### src/rtl/dmem_arbiter_pkg.sv
// Shared types and constants for the data-memory arbiter.
package riscv_pkg;

  localparam int unsigned XLEN        = 32;
  localparam int unsigned BE_W        = 4;
  localparam int unsigned DMEM_ADDR_W = 11;

  // One word access as presented by a requester
  typedef struct packed {
    logic            we;
    logic [BE_W-1:0] be;
    logic [XLEN-1:0] addr;
    logic [XLEN-1:0] wdata;
  } dmem_req_t;

  typedef enum logic {
    OWN_CORE = 1'b0,
    OWN_EXT  = 1'b1
  } arb_owner_e;

endpackage

### src/rtl/dmem_arbiter_if.sv
// Requester-side and memory-side bundles for the data-memory arbiter.
interface dmem_port_if;
  import riscv_pkg::*;

  logic            req;
  logic            we;
  logic [BE_W-1:0] be;
  logic [XLEN-1:0] addr;
  logic [XLEN-1:0] wdata;
  logic            gnt;
  logic            rvalid;
  logic [XLEN-1:0] rdata;

  modport master (output req, we, be, addr, wdata, input gnt, rvalid, rdata);
  modport slave  (input req, we, be, addr, wdata, output gnt, rvalid, rdata);
endinterface

interface dmem_mem_if #(
  parameter int unsigned ADDR_W = riscv_pkg::DMEM_ADDR_W
);
  import riscv_pkg::*;

  logic              en;
  logic              we;
  logic [BE_W-1:0]   be;
  logic [ADDR_W-1:0] addr;
  logic [XLEN-1:0]   wdata;
  logic [XLEN-1:0]   rdata;

  modport master (output en, we, be, addr, wdata, input rdata);
  modport slave  (input en, we, be, addr, wdata, output rdata);
endinterface

### src/rtl/dmem_arbiter_starve_ctr.sv
// Saturating count of consecutive contended cycles lost by ext; raises the
// force flag once ext has lost MAX_STALL cycles in a row.
module dmem_arb_starve_ctr #(
  parameter int unsigned MAX_STALL = 4
) (
  input  logic clk_i,
  input  logic rstn_i,
  input  logic both_req,
  input  logic ext_req,
  input  logic ext_gnt,
  output logic force_c
);

  localparam int unsigned CNT_W = (MAX_STALL < 1) ? 1 : $clog2(MAX_STALL + 1);

  logic [CNT_W-1:0] cnt_q;
  logic [CNT_W-1:0] cnt_d;

  // Contended and not granted to ext means core won this cycle
  always_comb begin
    cnt_d = cnt_q;
    if (!ext_req || ext_gnt) begin
      cnt_d = '0;
    end else if (both_req && (cnt_q != CNT_W'(MAX_STALL))) begin
      cnt_d = cnt_q + CNT_W'(1);
    end
  end

  always_ff @(posedge clk_i or negedge rstn_i) begin
    if (!rstn_i) begin
      cnt_q <= '0;
    end else begin
      cnt_q <= cnt_d;
    end
  end

  assign force_c = (cnt_q == CNT_W'(MAX_STALL));

endmodule

### src/rtl/dmem_arbiter.sv
// Two-port arbiter for the single-port dmem: core has fixed priority, ext is
// protected by a starvation guard. Optional statistics under DMEM_ARB_STATS_EN.
module dmem_arbiter
  import riscv_pkg::*;
#(
  parameter int unsigned ADDR_W    = DMEM_ADDR_W,
  parameter int unsigned MAX_STALL = 4
) (
  input  logic        clk_i,
  input  logic        rstn_i,
  dmem_port_if.slave  core,
  dmem_port_if.slave  ext,
  dmem_mem_if.master  mem
`ifdef DMEM_ARB_STATS_EN
  ,
  output logic [31:0] conflict_cnt_o,
  output logic [31:0] forced_cnt_o
`endif
);

  logic       both_req;
  logic       force_ext;
  logic       any_gnt;
  arb_owner_e owner;
  dmem_req_t  core_pl;
  dmem_req_t  ext_pl;
  dmem_req_t  sel_pl;

  assign both_req = core.req & ext.req;

  // Core wins unless it is idle or ext has hit the stall limit
  always_comb begin
    owner = OWN_CORE;
    if (ext.req && (!core.req || force_ext)) begin
      owner = OWN_EXT;
    end
  end

  assign core.gnt = core.req & (owner == OWN_CORE);
  assign ext.gnt  = ext.req  & (owner == OWN_EXT);
  assign any_gnt  = core.gnt | ext.gnt;

  dmem_arb_starve_ctr #(
    .MAX_STALL (MAX_STALL)
  ) u_starve_ctr (
    .clk_i    (clk_i),
    .rstn_i   (rstn_i),
    .both_req (both_req),
    .ext_req  (ext.req),
    .ext_gnt  (ext.gnt),
    .force_c  (force_ext)
  );

  assign core_pl = '{we: core.we, be: core.be, addr: core.addr, wdata: core.wdata};
  assign ext_pl  = '{we: ext.we,  be: ext.be,  addr: ext.addr,  wdata: ext.wdata};
  assign sel_pl  = (owner == OWN_EXT) ? ext_pl : core_pl;

  // Memory side; upper address bits wrap on the array size
  assign mem.en    = any_gnt;
  assign mem.we    = any_gnt & sel_pl.we;
  assign mem.be    = any_gnt ? sel_pl.be : '0;
  assign mem.addr  = sel_pl.addr[ADDR_W-1:0];
  assign mem.wdata = sel_pl.wdata;

  logic unused_addr_hi;
  assign unused_addr_hi = ^sel_pl.addr[XLEN-1:ADDR_W];

  logic            core_pend_q;
  logic            ext_pend_q;
  logic [XLEN-1:0] core_rdata_q;
  logic [XLEN-1:0] ext_rdata_q;

  // Track which owner a load belongs to; hold last returned word per port
  always_ff @(posedge clk_i or negedge rstn_i) begin
    if (!rstn_i) begin
      core_pend_q  <= 1'b0;
      ext_pend_q   <= 1'b0;
      core_rdata_q <= '0;
      ext_rdata_q  <= '0;
    end else begin
      core_pend_q <= core.gnt & ~core.we;
      ext_pend_q  <= ext.gnt  & ~ext.we;
      if (core_pend_q) begin
        core_rdata_q <= mem.rdata;
      end
      if (ext_pend_q) begin
        ext_rdata_q <= mem.rdata;
      end
    end
  end

  assign core.rvalid = core_pend_q;
  assign ext.rvalid  = ext_pend_q;
  assign core.rdata  = core_pend_q ? mem.rdata : core_rdata_q;
  assign ext.rdata   = ext_pend_q  ? mem.rdata : ext_rdata_q;

`ifdef DMEM_ARB_STATS_EN
  // Forced grant: ext wins while core is also requesting
  always_ff @(posedge clk_i or negedge rstn_i) begin
    if (!rstn_i) begin
      conflict_cnt_o <= '0;
      forced_cnt_o   <= '0;
    end else begin
      if (both_req) begin
        conflict_cnt_o <= conflict_cnt_o + 32'd1;
      end
      if (ext.gnt && core.req) begin
        forced_cnt_o <= forced_cnt_o + 32'd1;
      end
    end
  end
`endif

endmodule
### src/flat_wrapper.sv
// flat-port wrapper written by rule: the top's interface ports become plain ports
module dmem_arbiter_flat import riscv_pkg::*;
#(
  parameter int unsigned ADDR_W    = DMEM_ADDR_W,
  parameter int unsigned MAX_STALL = 4
)
  (clk_i, rstn_i, core_req, core_we, core_be, core_addr, core_wdata, core_gnt, core_rvalid, core_rdata, ext_req, ext_we, ext_be, ext_addr, ext_wdata, ext_gnt, ext_rvalid, ext_rdata, mem_en, mem_we, mem_be, mem_addr, mem_wdata, mem_rdata);
  dmem_port_if core_i ();
  dmem_port_if ext_i ();
  dmem_mem_if #(.ADDR_W(ADDR_W)) mem_i ();
  input  logic clk_i;
  input  logic rstn_i;
  input wire logic [$bits(core_i.req)-1:0] core_req;
  input wire logic [$bits(core_i.we)-1:0] core_we;
  input wire logic [$bits(core_i.be)-1:0] core_be;
  input wire logic [$bits(core_i.addr)-1:0] core_addr;
  input wire logic [$bits(core_i.wdata)-1:0] core_wdata;
  output wire logic [$bits(core_i.gnt)-1:0] core_gnt;
  output wire logic [$bits(core_i.rvalid)-1:0] core_rvalid;
  output wire logic [$bits(core_i.rdata)-1:0] core_rdata;
  input wire logic [$bits(ext_i.req)-1:0] ext_req;
  input wire logic [$bits(ext_i.we)-1:0] ext_we;
  input wire logic [$bits(ext_i.be)-1:0] ext_be;
  input wire logic [$bits(ext_i.addr)-1:0] ext_addr;
  input wire logic [$bits(ext_i.wdata)-1:0] ext_wdata;
  output wire logic [$bits(ext_i.gnt)-1:0] ext_gnt;
  output wire logic [$bits(ext_i.rvalid)-1:0] ext_rvalid;
  output wire logic [$bits(ext_i.rdata)-1:0] ext_rdata;
  output wire logic [$bits(mem_i.en)-1:0] mem_en;
  output wire logic [$bits(mem_i.we)-1:0] mem_we;
  output wire logic [$bits(mem_i.be)-1:0] mem_be;
  output wire logic [$bits(mem_i.addr)-1:0] mem_addr;
  output wire logic [$bits(mem_i.wdata)-1:0] mem_wdata;
  input wire logic [$bits(mem_i.rdata)-1:0] mem_rdata;
  assign core_i.req = core_req;
  assign core_i.we = core_we;
  assign core_i.be = core_be;
  assign core_i.addr = core_addr;
  assign core_i.wdata = core_wdata;
  assign core_gnt = core_i.gnt;
  assign core_rvalid = core_i.rvalid;
  assign core_rdata = core_i.rdata;
  assign ext_i.req = ext_req;
  assign ext_i.we = ext_we;
  assign ext_i.be = ext_be;
  assign ext_i.addr = ext_addr;
  assign ext_i.wdata = ext_wdata;
  assign ext_gnt = ext_i.gnt;
  assign ext_rvalid = ext_i.rvalid;
  assign ext_rdata = ext_i.rdata;
  assign mem_en = mem_i.en;
  assign mem_we = mem_i.we;
  assign mem_be = mem_i.be;
  assign mem_addr = mem_i.addr;
  assign mem_wdata = mem_i.wdata;
  assign mem_i.rdata = mem_rdata;
  dmem_arbiter #(.ADDR_W(ADDR_W), .MAX_STALL(MAX_STALL)) u_core (.clk_i(clk_i), .rstn_i(rstn_i), .core(core_i), .ext(ext_i), .mem(mem_i));
endmodule
### config.mk
export PLATFORM = asap7
export DESIGN_NAME = dmem_arbiter_flat
export DESIGN_NICKNAME = d
export VERILOG_FILES = /design/src/rtl/dmem_arbiter_pkg.sv /design/src/rtl/dmem_arbiter_if.sv /design/src/rtl/dmem_arbiter_starve_ctr.sv /design/src/rtl/dmem_arbiter.sv /design/src/flat_wrapper.sv
export SDC_FILE = /design/constraint.sdc
export NUM_CORES = 1
export LEC_CHECK = 0
export ABC_CLOCK_PERIOD_IN_PS = 300
export BUFFER_PORTS_ARGS = -buffer_cell BUFx2_ASAP7_75t_R
export CORE_ASPECT_RATIO = 0.6
export CORE_MARGIN = 0.5
export CORE_UTILIZATION = 28
export CORNER = TC
export CTS_CLUSTER_DIAMETER = 10
export DETAILED_ROUTE_END_ITERATION = 8
export PLACE_DENSITY = 0.55
export SLEW_MARGIN = 10
export SYNTH_ARGS = -nofsm -noshare
export SYNTH_HDL_FRONTEND = slang
export SYNTH_SLANG_ARGS = --single-unit
### constraint.sdc
# times in ps, capacitances in fF
create_clock -name clk_i -period 300 [get_ports clk_i]
set_input_delay 30 -clock clk_i [delete_from_list [all_inputs] [get_ports clk_i]]
set_output_delay 30 -clock clk_i [all_outputs]
set_load 2 [all_outputs]
==> impl_metrics.yaml, run 1 <==
synth:
  syn_area_per_cell_um2: 0.149
  netlist_area_um2: 50.9
  synth_cell_types: 20
  synth-seq-cells: 69
  yosysWarnings: 1
  yosysSeqAreaShare_pct: 51.3
  syn-instance-count: 342
route:
  drt-total-wl_um: 1370
  drt-initial-drc-count: 66
  route.m3.wl_um: 550
  m4_length_um: 185
  detail_route.wl_per_cell_um: 1.76
  ant_nets: 0
  wl_m2_um: 521
  first_pass_iters: 2
  drc: 0
  vias_per_cell: 5.99
  num_vias: 4672
power:
  clkPwrFrac_pct: 22.0
  p_switching_uw: 259
  power.density_mw_per_mm2: 9870
  power_frac_seq_pct: 39.7
  p_comb_share_pct: 38.2
  peakVddDrop_mv: 2.19
  p_leak_uw: 0.0611
  p_int_uw: 527
  p_sw_share_pct: 33.0
final_layout:
  drive_above_1_share_pct: 61.8
  final_area_um2: 79.7
  stdcell_count: 780
  area_growth_pct: 56.4
  final_cell_mix: "BUFx2, DFFASRHQNx1, TIEHIx1"
  fin_nets: 874
  fillCellCount: 968
  final_common_cell: "BUFx2"
  n_antenna_cell: 0
timing:
  tightest_slew_ps: 80.5
  slew_headroom_pct: 74.9
  setup_viol: 49
  clock_skew_ps: 3.22
  drv_slew: 0
  grt_setup_unrepaired: "yes"
  max_freq_ghz: 3.07
  hold_violations: 0
  final_min_period_over_clock_period_pct: 109
  worst_slack_ps: -25.8
  min_period_ps: 326
placement:
  postPlaceCellArea_um2: 73.4
  dp_slack_ps: 28.4
  hpwl_um: 1050
  io_buffers: 248
  dp_cells: 720
  gp_congestion: 0.564
clocking:
  cts-root-buf: "BUFx4"
  cts_buffer_depth: 2
  cts_buffers: 9
  cts.htree.levels: 3
  tritoncts: "done"
  clk_pin_slew_ps: 22
  clock_latency_ps: 62
  cts_sinks: 69
critical_path:
  required_ps: 270
  critPathKind: "flop to output pin"
  start_kind: "flop"
  cp_max_fo: 23
  endpoint_kind: "output pin"
  critPathArrivalTime_ps: 296
floorplan:
  die_area_um2: 211
  die_w_um: 18.4
  start_util_pct: 28.6
  core_area_um2: 178
  io_pins: 291
  rows: 38
  die_h_um: 11.4
global_routing:
  m3_usage_pct: 13.3
  grt_pass1_wl_um: 2170
  global_route.usage.m2_pct: 16.9
  overflow: 0
  busiest_layer: "M2"
  track_usage_pct: 7.88
  grt_max_degree: 64
  grt_pass1_vias: 4711
  use_m4_pct: 5.50
flow_run:
  drv_cap: 0
status:
  outcome: "complete, but fails checks"
  violations: "setup timing"
min_path:
  worstHoldPathType: "input port to async pin"
[power groups by stage]
| stage | sequential (uW) | combinational [uW] | clock (uW) |
|---|---|---|---|
| after global placement | 319 | 280 | 0 |
| after detailed placement | 320 | 281 | 0 |
| after CTS | 313 | 301 | 179 |
| after floorplan | 318 | 167 | 0 |
| after global routing | 314 | 315 | 186 |
| final | 312 | 301 | 173 |
[cells in the mapped netlist, drive strengths merged]
master / n / area share (%)
DFFASRHQN: 69 / 51
NAND2: 68 / 12
OA21: 64 / 13
AO21: 48 / 8.2
AND2: 46 / 7.9
BUF: 24 / 3.8
INV: 6 / 0.60
NOR2: 5 / 0.97
AND3: 3 / 0.52
OAI21: 3 / 0.69
XOR2: 2 / 0.63
AND4: 1 / 0.20
NOR3: 1 / 0.31
OR2: 1 / 0.17
TIEHI: 1 / 0.086
[registers in the layout (all words and copies together), names as in the netlist]
signal,count
u_core.ext_rdata_q,32
u_core.core.rvalid,1
u_core.ext.rvalid,1
u_core.core_rdata_q,32
u_core.u_starve_ctr.cnt_q,3
[cell type report]
class	count	area, um^2	area share (%)
inverters	6	0.321	0.402
tie cells	69	3.02	3.79
multi-input cells	242	22.6	28.4
flip-flops and latches	69	26.2	32.8
clock inverters	5	0.437	0.549
repair buffers	303	23.9	29.9
clock buffers	10	1.09	1.37
well taps	76	2.22	2.78
[stage by stage]
stage,hold WS (ps),total power [uW],TNS (ps),util [%]
finish,1.69,786,-993,44.8
global route,0.0496,815,-1634,44.8
CTS,0.145,793,-1052,44.6
detailed placement,48.5,601,0,41.3
global placement,47.8,599,0,41.3
floorplan,8.84,485,0,-
[path summary, 6_finish.rpt]
path / start / end / slack [ps] / depth (start not counted)
min in group clk_i: ext_req / u_core.u_starve_ctr.cnt_q[2] / 3 / 3
setup reg to reg: u_core.u_starve_ctr.cnt_q[2] / u_core.core.rvalid / 68 / 8
max in group asynchronous: rstn_i / u_core.core_rdata_q[14] / 212 / 4
hold / removal: rstn_i / u_core.ext_rdata_q[28] / 2 / 3
hold reg to reg: u_core.core_rdata_q[20] / u_core.core_rdata_q[20] / 53 / 1
setup / recovery: u_core.u_starve_ctr.cnt_q[2] / mem_wdata[30] / -26 / 8
[metal layers]
metal,part of all wire [%],up-vias
M1,-,1765
M2,38,2377
M3,40,354
M4,13,176
M5,8.4,0
M6,0,0
M7,0,-
[cell families after synthesis]
logic type | count (synthesis) | synth area share [%]
AND/OR/NAND/NOR | 125 | 21.8
other | 1 | 0.0859
AO/OA/AOI/OAI | 115 | 21.8
buffers and inverters | 30 | 4.44
flip-flops | 69 | 51.3
XOR/XNOR | 2 | 0.630
[worst max-delay path: stages, from the launching register on]
cell and delay, ps:
DFFASRHQNx1 62, INVx1 14, AND3x1 20, OAI21x1 21, INVx3 19, BUFx12f 24, AND2x2 24, AO21x1 21
BUFx3 21
[what timing repair did]
| action | in CTS | in global routing |
|---|---|---|
| setup endpoints to repair | 63 | 88 |
| resized for setup | 60 | 10 |
| hold buffers | 41 | 0 |
| cloned | 0 | 1 |
| hold endpoints to repair | 93 | 0 |
| setup buffers | 3 | 0 |
No activity file was read; power rests on OpenSTA's default activity.
==> run 2, diff against run 1 <==
--- a/config.mk
+++ b/config.mk
@@ -7,14 +7,13 @@
 export LEC_CHECK = 0
 export ABC_CLOCK_PERIOD_IN_PS = 300
 export BUFFER_PORTS_ARGS = -buffer_cell BUFx2_ASAP7_75t_R
-export CORE_ASPECT_RATIO = 0.6
 export CORE_MARGIN = 0.5
 export CORE_UTILIZATION = 28
 export CORNER = TC
 export CTS_CLUSTER_DIAMETER = 10
 export DETAILED_ROUTE_END_ITERATION = 8
 export PLACE_DENSITY = 0.55
-export SLEW_MARGIN = 10
+export SLEW_MARGIN = 20
 export SYNTH_ARGS = -nofsm -noshare
 export SYNTH_HDL_FRONTEND = slang
 export SYNTH_SLANG_ARGS = --single-unit
==> run 2 against run 1 <==
Highest routed layer unchanged. Via count rose by 2.7%. Clock-buffer cell count did not move. Sequential share of layout area fell by 0.74 points. Wire length rose by 6.6%. Critical path type unchanged. The flow still finishes with violations (setup timing).
==> impl_metrics.yaml, run 2 (synthesis gave the netlist of run 1 again) <==
floorplan:
  core_area_um2: 178
  die_w_um: 14.5
  die_h_um: 14.5
  rows: 49
  io_pins: 291
  die_area_um2: 210
  start_util_pct: 28.6
critical_path:
  cp_max_fo: 45
  required_ps: 270
  critPathMaxStageDelay_ps: 65
  r2r_slack_ps: 75
  setup.worst_path.start: "u_core.u_starve_ctr.cnt_q[2]"
  worstSetupEndpoint: "mem_wdata[22]"
  cpMaxStageDelayCell: "DFFASRHQNx1"
  path_depth: 6
  r2r_end: "u_core.core.rvalid"
  critPathKind: "flop to output pin"
  start_kind: "flop"
  endpoint_kind: "output pin"
  rr_startpoint: "u_core.u_starve_ctr.cnt_q[2]"
  path_buf_inv: 3
  rr_worst_depth: 8
  crit_chain: "INVx1 -> AND3x1 -> OAI21x1 -> BUFx5 -> AO21x1 -> BUFx2"
  crit_family: "buffers and inverters"
  critPathArrivalTime_ps: 303
power:
  power.density_mw_per_mm2: 9740
  p_int_uw: 530
  clkPwrFrac_pct: 22.1
  p_switching_uw: 264
  p_leak_uw: 0.0632
  p_comb_share_pct: 38.6
  power_frac_seq_pct: 39.4
  peakVddDrop_mv: 2.47
  p_sw_share_pct: 33.3
final_layout:
  drive_above_1_share_pct: 62.5
  final_cell_mix: "BUFx2, DFFASRHQNx1, TIEHIx1"
  fillCellCount: 927
  utilization_pct: 45.8
  fin_nets: 884
  final_common_cell: "BUFx2"
  area_growth_pct: 60.0
  n_antenna_cell: 0
  multi_input_area_um2: 22.7
  reg.largest.list: "u_core.core_rdata_q: 32 flops, u_core.ext_rdata_q: 32 flops, u_core.u_starve_ctr.cnt_q: 3 flops"
  ff_latch_area_um2: 26.2
  stdcell_count: 812
clocking:
  cts.htree.levels: 3
  tritoncts: "done"
  clk_pin_slew_ps: 25
  cts-root-buf: "BUFx4"
  clock_latency_ps: 62
  cts_buffers: 9
  cts_sinks: 69
  cts_buffer_depth: 2
timing:
  final_min_period_over_clock_period_pct: 111
  max_freq_ghz: 3.00
  worst_slack_ps: -33.4
  hold_violations: 0
  clock_skew_ps: 3.73
  grt_setup_unrepaired: "yes"
  tightest_slew_ps: 126
  setup_viol: 49
  slew_headroom_pct: 60.7
  min_period_ps: 333
  drv_slew: 0
route:
  drc: 0
  detail_route.wl_per_cell_um: 1.80
  num_vias: 4798
  first_pass_iters: 2
  drt-initial-drc-count: 81
  drt-total-wl_um: 1460
  ant_nets: 0
  vias_per_cell: 5.91
global_routing:
  global_route.usage.m2_pct: 16.6
  grt_pass1_wl_um: 2180
  grt_pass1_vias: 4683
  track_usage_pct: 8.09
  grt_max_degree: 66
  busiest_layer: "M2"
  overflow: 0
  use_m4_pct: 4.81
  m3_usage_pct: 15.6
placement:
  dp_cells: 742
  io_buffers: 248
  gp_congestion: 0.583
  hpwl_um: 1020
status:
  violations: "setup timing"
  outcome: "complete, but fails checks"
flow_run:
  drv_cap: 0
min_path:
  hold_path_startpoint: "mem_rdata[4]"
  worstHoldPathType: "input port to flop"
[run 2: cell count changes in the layout (fill, tap and decap cells not counted), moves of 2 or more]
cell,previous run,this run
BUFx3,52,37
BUFx2,242,258
BUFx4f,1,4
BUFx6f,4,8
INVx4,2,0
[run 2: metrics by stage]
step	TNS [ps]	hold slack, ps	area, um^2	power, uW	setup WS [ps]
floorplan	0	8.84	53.9	485	33.0
global placement	0	46.1	74.1	599	29.0
detailed placement	0	46.1	74.1	602	28.7
CTS	-1445	2.71	79.9	791	-35.1
global route	-2016	0.320	81.5	823	-43.9
finish	-1343	6.00	81.5	794	-33.4
[run 2: worst min-delay path by stage]
stage | end | depth (start not counted)
CTS | u_core.ext_rdata_q[27] | 3
detailed placement | u_core.ext.rvalid | 2
global placement | u_core.ext.rvalid | 2
global route | u_core.ext_rdata_q[4] | 3
floorplan | u_core.core.rvalid | 0
finish | u_core.ext_rdata_q[4] | 3
[run 2: power by group through the flow]
stage,Combinational [uW],Sequential [uW],Clock (uW)
6_report,306,313,175
5_1_grt,319,315,189
4_1_cts,299,313,180
3_5_place_dp,282,320,0
3_3_place_gp,280,319,0
2_1_floorplan,167,318,0
[run 2: layout make-up]
cell class                      instances  share of cell area [%]
Timing Repair Buffer                  313                    30.7
Inverter                                6                   0.393
Sequential cell                        69                    32.1
Tap cell                               98                    3.51
Multi-Input combinational cell        242                    27.8
Clock buffer                           10                    1.34
Clock inverter                          5                   0.536
Tie cell                               69                    3.70
[run 2: what timing repair did]
item	4_1_cts	5_1_grt
setup endpoints to repair	74	114
gates resized for setup	32	31
endpoints found under the hold margin	96	1
pin swaps	0	0
setup buffers	2	4
hold buffers	42	1
gates cloned	2	4
[run 2: worst register-to-register path, stage by stage, from the launching register on]
cell and delay (ps):
DFFASRHQNx1 63, INVx1 16, AND3x1 22, OAI21x1 19, INVx3 20, BUFx6f 23, BUFx6f 17, NOR2x2 10
AND2x2 21
[run 2: layer usage]
layer / up-vias / wire length (um)
M2: 2498 / 506
M6: 0 / 0
M4: 109 / 198
M7: - / 0
M1: 1785 / -
M5: 0 / 60
M3: 406 / 698
==> run 3, diff against run 2 <==
--- a/config.mk
+++ b/config.mk
@@ -8,11 +8,11 @@
 export ABC_CLOCK_PERIOD_IN_PS = 300
 export BUFFER_PORTS_ARGS = -buffer_cell BUFx2_ASAP7_75t_R
 export CORE_MARGIN = 0.5
-export CORE_UTILIZATION = 28
+export CORE_UTILIZATION = 30
 export CORNER = TC
 export CTS_CLUSTER_DIAMETER = 10
 export DETAILED_ROUTE_END_ITERATION = 8
-export PLACE_DENSITY = 0.55
+export PLACE_DENSITY = 0.58
 export SLEW_MARGIN = 20
 export SYNTH_ARGS = -nofsm -noshare
 export SYNTH_HDL_FRONTEND = slang
==> run 3 against run 2 <==
Die area is 6.2% lower. Maximum frequency grew 0.62%. The flow still finishes with violations (setup timing). Final cell count shrank 1.7%. Worst hold slack worse by 5.9 ps. Sequential share of layout area increased by 0.38 points.
==> impl_metrics.yaml, run 3 (synthesis gave the netlist of run 1 again) <==
route:
  num_vias: 4639
  drt-initial-drc-count: 47
  drc: 0
  detail_route.wl_per_cell_um: 1.74
  vias_per_cell: 5.81
  ant_nets: 0
  first_pass_iters: 2
  drt-total-wl_um: 1390
placement:
  dp_cells: 740
  io_buffers: 248
  hpwl_um: 1050
  gp_congestion: 0.589
  postPlaceCellArea_um2: 73.9
global_routing:
  grt_pass1_vias: 4546
  track_usage_pct: 8.68
  overflow: 0
  grt_pass1_wl_um: 2160
  grt_max_degree: 70
critical_path:
  path_buf_inv: 4
  setup.worst_path.start: "u_core.u_starve_ctr.cnt_q[2]"
  required_ps: 270
  rr_startpoint: "u_core.u_starve_ctr.cnt_q[2]"
  crit_chain: "INVx1 -> AND3x1 -> OAI21x1 -> INVx3 -> BUFx10 -> AND2x2 -> AO21x1 -> BUFx2"
  r2r_slack_ps: 83
  critPathKind: "flop to output pin"
  cp_max_fo: 13
  critPathArrivalTime_ps: 301
  path_depth: 8
  endpoint_kind: "output pin"
  crit_family: "buffers and inverters"
  rr_worst_depth: 7
  start_kind: "flop"
  critPathMaxStageDelay_ps: 64
  cpMaxStageDelayCell: "DFFASRHQNx1"
final_layout:
  final_cell_mix: "BUFx2, DFFASRHQNx1, TIEHIx1"
  stdcell_count: 798
  n_antenna_cell: 0
  fillCellCount: 893
  fin_nets: 873
  final_area_um2: 80.6
  final_common_cell: "BUFx2"
  reg.largest.list: "u_core.core_rdata_q: 32 flops, u_core.ext_rdata_q: 32 flops, u_core.u_starve_ctr.cnt_q: 3 flops"
  area_growth_pct: 58.2
  drive_above_1_share_pct: 61.8
timing:
  clock_skew_ps: 3.22
  hold_violations: 0
  min_period_ps: 331
  grt_setup_unrepaired: "yes"
  worst_slack_ps: -31.4
  drv_slew: 0
  final_min_period_over_clock_period_pct: 110
  slew_headroom_pct: 52.5
  setup_viol: 49
  max_freq_ghz: 3.02
  fin_tns_setup_ps: -1148
  tightest_slew_ps: 152
clocking:
  clk_pin_slew_ps: 21
  cts_sinks: 69
  cts.htree.levels: 3
  cts_buffer_depth: 2
  clock_latency_ps: 62
  cts-root-buf: "BUFx4"
  cts_buffers: 9
  tritoncts: "done"
status:
  outcome: "complete, but fails checks"
  violations: "setup timing"
floorplan:
  rows: 48
  die_h_um: 14.0
  core_area_um2: 168
  die_area_um2: 197
  die_w_um: 14.0
  io_pins: 291
  start_util_pct: 30.3
power:
  power.density_mw_per_mm2: 9970
  peakVddDrop_mv: 2.69
  p_leak_uw: 0.0616
  power_uw: 804
flow_run:
  drv_cap: 0
min_path:
  worstHoldPathType: "input port to async pin"
run 3: changes by cell type in the layout (fill, tap and decap cells not counted), sizes merged:
cell,before,now
INV,11,6
BUF,323,316
run 3: path summary, 6_finish.rpt:
kind	end
setup reg to reg	u_core.core.rvalid
setup / recovery	mem_wdata[28]
max in group asynchronous	u_core.ext_rdata_q[20]
hold reg to reg	u_core.core_rdata_q[20]
min in group clk_i	u_core.core_rdata_q[20]
hold / removal	u_core.core_rdata_q[3]
run 3: cell type report:
cell class / count / area (um^2) / area share [%]
Clock buffer: 14 / 1.68 / 2.08
Inverter: 6 / 0.321 / 0.398
Multi-Input combinational cell: 242 / 23.0 / 28.5
Sequential cell: 69 / 26.2 / 32.5
Tap cell: 96 / 2.80 / 3.47
Tie cell: 69 / 3.02 / 3.75
Timing Repair Buffer: 302 / 23.6 / 29.3
run 3: stage by stage:
stage / util, % / hold WS (ps) / setup slack (ps)
finish: 48.0 / 0.0912 / -31.4
global route: 48.0 / 1.59 / -44.5
CTS: 47.4 / 4.92 / -30.3
detailed placement: 44.0 / 46.7 / 26.7
global placement: 44.0 / 46.7 / 29.9
floorplan: - / 8.84 / 33.0
run 3: worst register-to-register path, delay by kind of cell, from the launching register on:
kind,cells,stage delay (ps)
buffers and inverters,3,62
DFF,1,62
AOI/OAI and AO/OA,1,19
and+or+nand+nor,3,60
run 3: power breakdown:
| part | switching [uW] | internal (uW) | total (uW) |
|---|---|---|---|
| registers | 19.4 | 294 | 313 |
| logic | 141 | 160 | 300 |
| clock network | 88.0 | 102 | 190 |
run 3: timing repair:
action / in CTS / in global routing
gates cloned: 1 / 1
setup buffers: 1 / 1
resized for setup: 35 / 29
endpoints found under the hold margin: 129 / 0
pin swaps: 1 / 1
hold buffers: 40 / 0
setup endpoints to repair: 68 / 89
run 3: layer usage:
layer / up-vias / track usage, % / routed length [um]
M7: - / 0 / 0
M6: 2 / 0 / 0
M5: 2 / 3.73 / 111
M4: 164 / 4.64 / 158
M3: 349 / 15.9 / 621
M2: 2360 / 18.7 / 494
M1: 1762 / - / -
